### config.mk
export PLATFORM = asap7
export DESIGN_NAME = writeback_stage
export DESIGN_NICKNAME = d
export VERILOG_FILES = /design/src/rtl/wb_pkg.sv /design/src/rtl/writeback_stage_load_extender.sv /design/src/rtl/writeback_stage.sv
export SDC_FILE = /design/constraint.sdc
export NUM_CORES = 1
export LEC_CHECK = 0
export ABC_CLOCK_PERIOD_IN_PS = 450
export BUFFER_PORTS_ARGS = -buffer_cell BUFx3_ASAP7_75t_R
export CORE_AREA = 1 1 15 13.8
export CORNER = TC
export CTS_CLUSTER_SIZE = 24
export DETAILED_ROUTE_END_ITERATION = 6
export DIE_AREA = 0 0 16 14.8
export PLACE_DENSITY = 0.82
export REMOVE_ABC_BUFFERS = 1
export SLEW_MARGIN = 20
export SYNTH_ARGS = -nofsm -noshare
export SYNTH_HDL_FRONTEND = slang
export SYNTH_SLANG_ARGS = --single-unit
### constraint.sdc
# times in ps, capacitances in fF
create_clock -name clock -period 450 [get_ports clock]
set_input_delay 22.5 -clock clock [delete_from_list [all_inputs] [get_ports clock]]
set_output_delay 22.5 -clock clock [all_outputs]
set_load 5 [all_outputs]
### src/rtl/wb_pkg.sv
// Shared encodings for the write-back stage: write-data sources, load funct3 codes, FSM states.
package wb_pkg;

    typedef enum logic [1:0] {
        SRC_ALU = 2'd0,
        SRC_MEM = 2'd1,
        SRC_CSR = 2'd2,
        SRC_PC4 = 2'd3
    } wb_src_e;

    localparam logic [2:0] F3_LB  = 3'd0;
    localparam logic [2:0] F3_LH  = 3'd1;
    localparam logic [2:0] F3_LW  = 3'd2;
    localparam logic [2:0] F3_LD  = 3'd3;
    localparam logic [2:0] F3_LBU = 3'd4;
    localparam logic [2:0] F3_LHU = 3'd5;
    localparam logic [2:0] F3_LWU = 3'd6;

    typedef enum logic [1:0] {
        IDLE     = 2'd0,
        WAIT_MEM = 2'd1,
        COMMIT   = 2'd2
    } wb_state_e;

endpackage

### src/rtl/writeback_stage_load_extender.sv
// Combinational load aligner: shifts the raw memory word by the byte offset, then
// sign- or zero-extends the selected byte/half/word to the full datapath width.
module load_extender
    import wb_pkg::*;
#(
    parameter int DataWidth = 32,
    parameter int OffW      = $clog2(DataWidth / 8)
) (
    input  logic [DataWidth-1:0] data,
    input  logic [2:0]           funct3,
    input  logic [OffW-1:0]      offset,
    output logic [DataWidth-1:0] extended
);

    logic [OffW-1:0]      off_eff;
    logic [DataWidth-1:0] shifted;
    logic signed [7:0]    byte_s;
    logic signed [15:0]   half_s;
    logic signed [31:0]   word_s;

    always_comb begin
        // Halfword/word accesses are naturally aligned, so the low offset bits are dropped.
        off_eff = offset;
        unique case (funct3)
            F3_LH, F3_LHU: off_eff = offset & ~OffW'(1);
            F3_LW, F3_LWU: off_eff = offset & ~OffW'(3);
            F3_LB, F3_LBU: off_eff = offset;
            default:       off_eff = '0;
        endcase

        shifted = data >> {off_eff, 3'b000};
        byte_s  = shifted[7:0];
        half_s  = shifted[15:0];
        word_s  = shifted[31:0];

        unique case (funct3)
            F3_LB:   extended = DataWidth'(byte_s);
            F3_LBU:  extended = DataWidth'(shifted[7:0]);
            F3_LH:   extended = DataWidth'(half_s);
            F3_LHU:  extended = DataWidth'(shifted[15:0]);
            F3_LW:   extended = DataWidth'(word_s);
            F3_LWU:  extended = DataWidth'(shifted[31:0]);
            default: extended = data;
        endcase
    end

endmodule

### src/rtl/writeback_stage.sv
// Write-back stage: holds one retiring instruction, waits for its load data if needed,
// and drives the register-file write port, EX bypass, load-pending flag and retire counter.
module writeback_stage
    import wb_pkg::*;
#(
    parameter int DataWidth    = 32,
    parameter int AddrWidth    = 32,
    parameter int RegAddrWidth = 5,
    parameter int CountWidth   = 32,
    parameter int OffW         = $clog2(DataWidth / 8)
) (
    input  logic                    clock,
    input  logic                    reset,
    input  logic                    in_valid,
    output logic                    in_ready,
    input  logic [AddrWidth-1:0]    in_instruction_address,
    input  logic [DataWidth-1:0]    in_alu_result,
    input  logic [DataWidth-1:0]    in_csr_read_data,
    input  logic [1:0]              in_regs_write_source,
    input  logic                    in_reg_write_enable,
    input  logic [RegAddrWidth-1:0] in_reg_write_address,
    input  logic [2:0]              in_load_funct3,
    input  logic [OffW-1:0]         in_load_byte_offset,
    input  logic                    mem_rsp_valid,
    input  logic [DataWidth-1:0]    mem_rsp_data,
    input  logic                    flush,
    output logic                    reg_write_enable,
    output logic [RegAddrWidth-1:0] reg_write_address,
    output logic [DataWidth-1:0]    regs_write_data,
    output logic                    fwd_valid,
    output logic [RegAddrWidth-1:0] fwd_address,
    output logic [DataWidth-1:0]    fwd_data,
    output logic                    load_pending,
    output logic [CountWidth-1:0]   retire_count
);

    wb_state_e             state_p0;
    wb_state_e             state_next;
    logic                  accept;
    logic                  accept_is_load;
    logic                  load_done;
    logic [AddrWidth-1:0]  pc_plus4;
    logic [DataWidth-1:0]  pc_plus4_ext;
    logic [DataWidth-1:0]  sel_data;
    logic [DataWidth-1:0]  ext_data;

    logic [2:0]              held_funct3_p0;
    logic [OffW-1:0]         held_offset_p0;
    logic [RegAddrWidth-1:0] held_rd_p0;
    logic                    held_en_p0;

    assign in_ready       = (state_p0 == IDLE || state_p0 == COMMIT) && !flush && !reset;
    assign accept         = in_valid && in_ready;
    assign accept_is_load = wb_src_e'(in_regs_write_source) == SRC_MEM;
    assign load_done      = (state_p0 == WAIT_MEM) && mem_rsp_valid && !flush;

    always_ff @(posedge clock or posedge reset) begin
        if (reset) state_p0 <= IDLE;
        else       state_p0 <= state_next;
    end

    always_comb begin
        state_next = state_p0;
        unique case (state_p0)
            IDLE, COMMIT: begin
                state_next = IDLE;
                if (accept) state_next = accept_is_load ? WAIT_MEM : COMMIT;
            end
            WAIT_MEM: begin
                if (flush)              state_next = IDLE;
                else if (mem_rsp_valid) state_next = COMMIT;
            end
            default: state_next = IDLE;
        endcase
    end

    assign pc_plus4     = in_instruction_address + AddrWidth'(4);
    assign pc_plus4_ext = DataWidth'(pc_plus4);

    always_comb begin
        sel_data = '0;
        unique case (wb_src_e'(in_regs_write_source))
            SRC_ALU: sel_data = in_alu_result;
            SRC_CSR: sel_data = in_csr_read_data;
            SRC_PC4: sel_data = pc_plus4_ext;
            default: sel_data = '0;
        endcase
    end

    load_extender #(
        .DataWidth (DataWidth),
        .OffW      (OffW)
    ) u_load_extender (
        .data     (mem_rsp_data),
        .funct3   (held_funct3_p0),
        .offset   (held_offset_p0),
        .extended (ext_data)
    );

    // Stage boundary p0: fields of the accepted instruction, needed only while a load is outstanding.
    always_ff @(posedge clock) begin
        if (accept) begin
            held_funct3_p0 <= in_load_funct3;
            held_offset_p0 <= in_load_byte_offset;
            held_rd_p0     <= in_reg_write_address;
            held_en_p0     <= in_reg_write_enable;
        end
    end

    // Output registers are loaded on the edge that enters COMMIT, so the strobe is visible
    // for exactly the one COMMIT cycle and the counter already includes that instruction.
    always_ff @(posedge clock or posedge reset) begin
        if (reset) begin
            reg_write_enable  <= 1'b0;
            reg_write_address <= '0;
            regs_write_data   <= '0;
            load_pending      <= 1'b0;
            retire_count      <= '0;
        end else begin
            reg_write_enable <= 1'b0;
            load_pending     <= (state_next == WAIT_MEM);
            if (accept) begin
                reg_write_address <= in_reg_write_address;
                if (!accept_is_load) begin
                    reg_write_enable <= in_reg_write_enable && (in_reg_write_address != '0);
                    regs_write_data  <= sel_data;
                    retire_count     <= retire_count + CountWidth'(1);
                end
            end else if (load_done) begin
                reg_write_enable <= held_en_p0 && (held_rd_p0 != '0);
                regs_write_data  <= ext_data;
                retire_count     <= retire_count + CountWidth'(1);
            end
        end
    end

    assign fwd_valid   = reg_write_enable;
    assign fwd_address = reg_write_address;
    assign fwd_data    = regs_write_data;

endmodule

==> results.py <==
metrics = {
    "routing": {
        "routed_wl_um": 2400,
        "drtAntennaViolNets": 0,
        "drc": 0,
        "viasPerCell": 7.18,
        "num_vias": 7855,
        "drt_iter0_markers": 231,
        "first_pass_iters": 4,
        "wl_per_cell_um": 2.19,
    },
    "finish": {
        "diodes": 0,
        "n_fill_cell": 1026,
        "nets": 1141,
        "layout_common_cells": "BUFx3 (266), INVx1 (91), AO21x1 (75), DFFASRHQNx1 (72), TIEHIx1 (72)",
        "area_growth_pct": 30.8,
        "final-instance-count-excl-fill": 1094,
        "postLayoutCoreUtil_pct": 65.9,
        "layout-drive-gt1-share_pct": 47.1,
        "final_common_cell": "BUFx3",
    },
    "floorplan": {
        "dieWidth_um": 16,
        "num_rows": 47,
        "coreArea_um2": 177,
        "die-area_um2": 237,
        "start_util_pct": 50.4,
        "die_y_um": 14.8,
        "ioPinCount": 256,
    },
    "synthesis": {
        "synth-seq-area-share_pct": 34.2,
        "synth_warnings": 1,
        "synth.distinct_cells": 37,
        "syn_area_um2": 89.1,
        "synth_seq_cells": 83,
        "syn_inst": 700,
        "async_flop_share_pct": 86.7,
        "ys.flop_type": "DFFASRHQNx1",
        "syn_area_per_cell_um2": 0.127,
    },
    "power_and_ir_drop": {
        "p_per_area_nw_per_um2": 7180,
        "leakage_nw": 94.2,
        "ir_worst_vdd_v": 0.00194,
    },
    "sta": {
        "fin_tns_setup_ps": 0,
        "rsz0062_at_grt": "no",
        "max_freq_ghz": 2.68,
        "slew_headroom_pct": 26.8,
        "fin_skew_ps": 5.01,
        "hold_viol_final": 0,
        "drv_slew": 0,
        "worst_pin_slew_ps": 234,
        "setup_viol": 0,
        "period_needed_ps": 373,
        "fin_crit_sh_pct": 82.9,
    },
    "global_route": {
        "grt_max_degree": 74,
        "grt_pass1_wl_um": 3670,
        "grt_util_all_layers_pct": 12.2,
        "grt_pass1_vias": 7355,
        "grt.overflow.total": 0,
    },
    "clock_network": {
        "insertion_delay_ps": 68,
        "cts_resized": 0,
        "cts_buffers": 9,
        "cts_setup_buffers": 0,
        "cts.path.max_buffers": 2,
        "cts_sinks": 83,
        "clockRootBuffer": "BUFx4",
        "ctsHoldBuffers": 23,
        "clk_pin_slew_ps": 28,
        "cts_tree": "done",
        "cts_max_level": 3,
    },
    "setup_path": {
        "critPathMaxFanout": 41,
        "worstPathArrival_ps": 420,
        "critical_path_class": "register to register",
        "cp-start-kind": "register",
        "critPathRequiredTime_ps": 497,
        "critPathCaptureType": "register",
    },
    "placed_design": {
        "gp_congestion": 0.592,
        "dp.cells": 1051,
        "port_buffers": 255,
        "hpwl_um": 1880,
    },
    "status": {
        "status": "completed",
    },
    "min_path": {
        "hold_path_class": "primary input to register",
    },
    "flow_run": {
        "drv_cap": 0,
    },
}
## final cells by class
type / instances / area, µm² / share of cell area (%)
clock buffer: 9 / 0.919 / 0.788
clock inverter: 7 / 1.33 / 1.14
inverter: 93 / 4.10 / 3.52
multi-input combinational: 443 / 48.6 / 41.7
sequential: 83 / 30.5 / 26.2
tap: 94 / 2.74 / 2.35
tie: 72 / 3.15 / 2.70
timing repair buffer: 293 / 25.2 / 21.7
## report_power, final
part           switching, mW  internal [mW]
clock network         0.0883         0.0459
registers             0.0217          0.233
logic                  0.251          0.198
total                  0.361          0.476
## per-stage QoR
step	worst slack, ps	power, mW	hold slack, ps	cell area (µm²)
after floorplan	-248	0.542	30.7	86.3
after global placement	82.6	0.702	46.5	112
after detailed placement	78.7	0.704	46.9	112
after CTS	74.8	0.839	0.272	116
after global routing	58.5	0.864	0.819	117
final	76.8	0.837	4.97	117
## final timing paths
path,from,end,slack [ps],cells past startpoint
max,load_pending,fwd_data[18],77,8
min,mem_rsp_data[27],fwd_data[27],5,3
max reg2reg,load_pending,fwd_data[18],77,8
min reg2reg,held_rd_p0[0],held_rd_p0[0],68,2
max in group asynchronous,reset,retire_count[25],380,3
min in group asynchronous,reset,state_p0[1],10,3
## metal layers
layer  track usage, %  vias up  wire [µm]
M2               27.3     4078        814
M7                  0        -          0
M1                  -     2928          -
M4               5.34      152        355
M5               5.21        0        162
M3               22.5      697       1060
M6                  0        0          0
## synth_stat cells (8+ instances only)
master | count | area (µm²)
AND3x1 | 41 | 3.59
NOR2x1 | 8 | 0.700
OA22x2 | 8 | 1.17
OA211x2 | 24 | 2.80
OR2x2 | 8 | 0.700
INVx1 | 91 | 3.98
XNOR2x2 | 26 | 4.17
DFFHQNx1 | 11 | 3.21
OA21x2 | 24 | 2.45
OR3x1 | 31 | 2.71
OR4x1 | 16 | 1.63
AO32x1 | 11 | 1.28
AND2x2 | 47 | 4.11
DFFASRHQNx1 | 72 | 27.3
AO221x1 | 31 | 4.52
NAND2x1 | 21 | 1.84
AND4x1 | 15 | 1.53
BUFx2 | 78 | 5.69
XOR2x2 | 17 | 2.73
AO21x1 | 75 | 6.56
## worst max-delay path: stages (launching register included)
cell and delay (ps):
DFFASRHQNx1 70, INVx2 15, AND4x1 26, AOI21x1 31, BUFx3 64, INVx1 25, BUFx3 45, OA211x2 54
AOI221x1 15
## registers in the layout, indices dropped and copies added (netlist names)
signal and count:
state_p0 1, retire_count 32, held_offset_p0 2, fwd_address 5
held_funct3_p0 3, fwd_data 32, load_pending 1, held_en_p0 1
fwd_valid 1, held_rd_p0 5
## cell families (layout without fill, tap and decap cells)
group / count (synthesis) / after routing / share of synthesized area (%)
AND/OR/NAND/NOR: 200 / 200 / 21.0
flip-flops: 83 / 83 / 34.2
buffers and inverters: 173 / 402 / 11.2
AO/OA/AOI/OAI: 193 / 193 / 24.4
other: 1 / 72 / 0.0491
XOR/XNOR: 50 / 50 / 9.11
(Power assumes the default switching activity.)
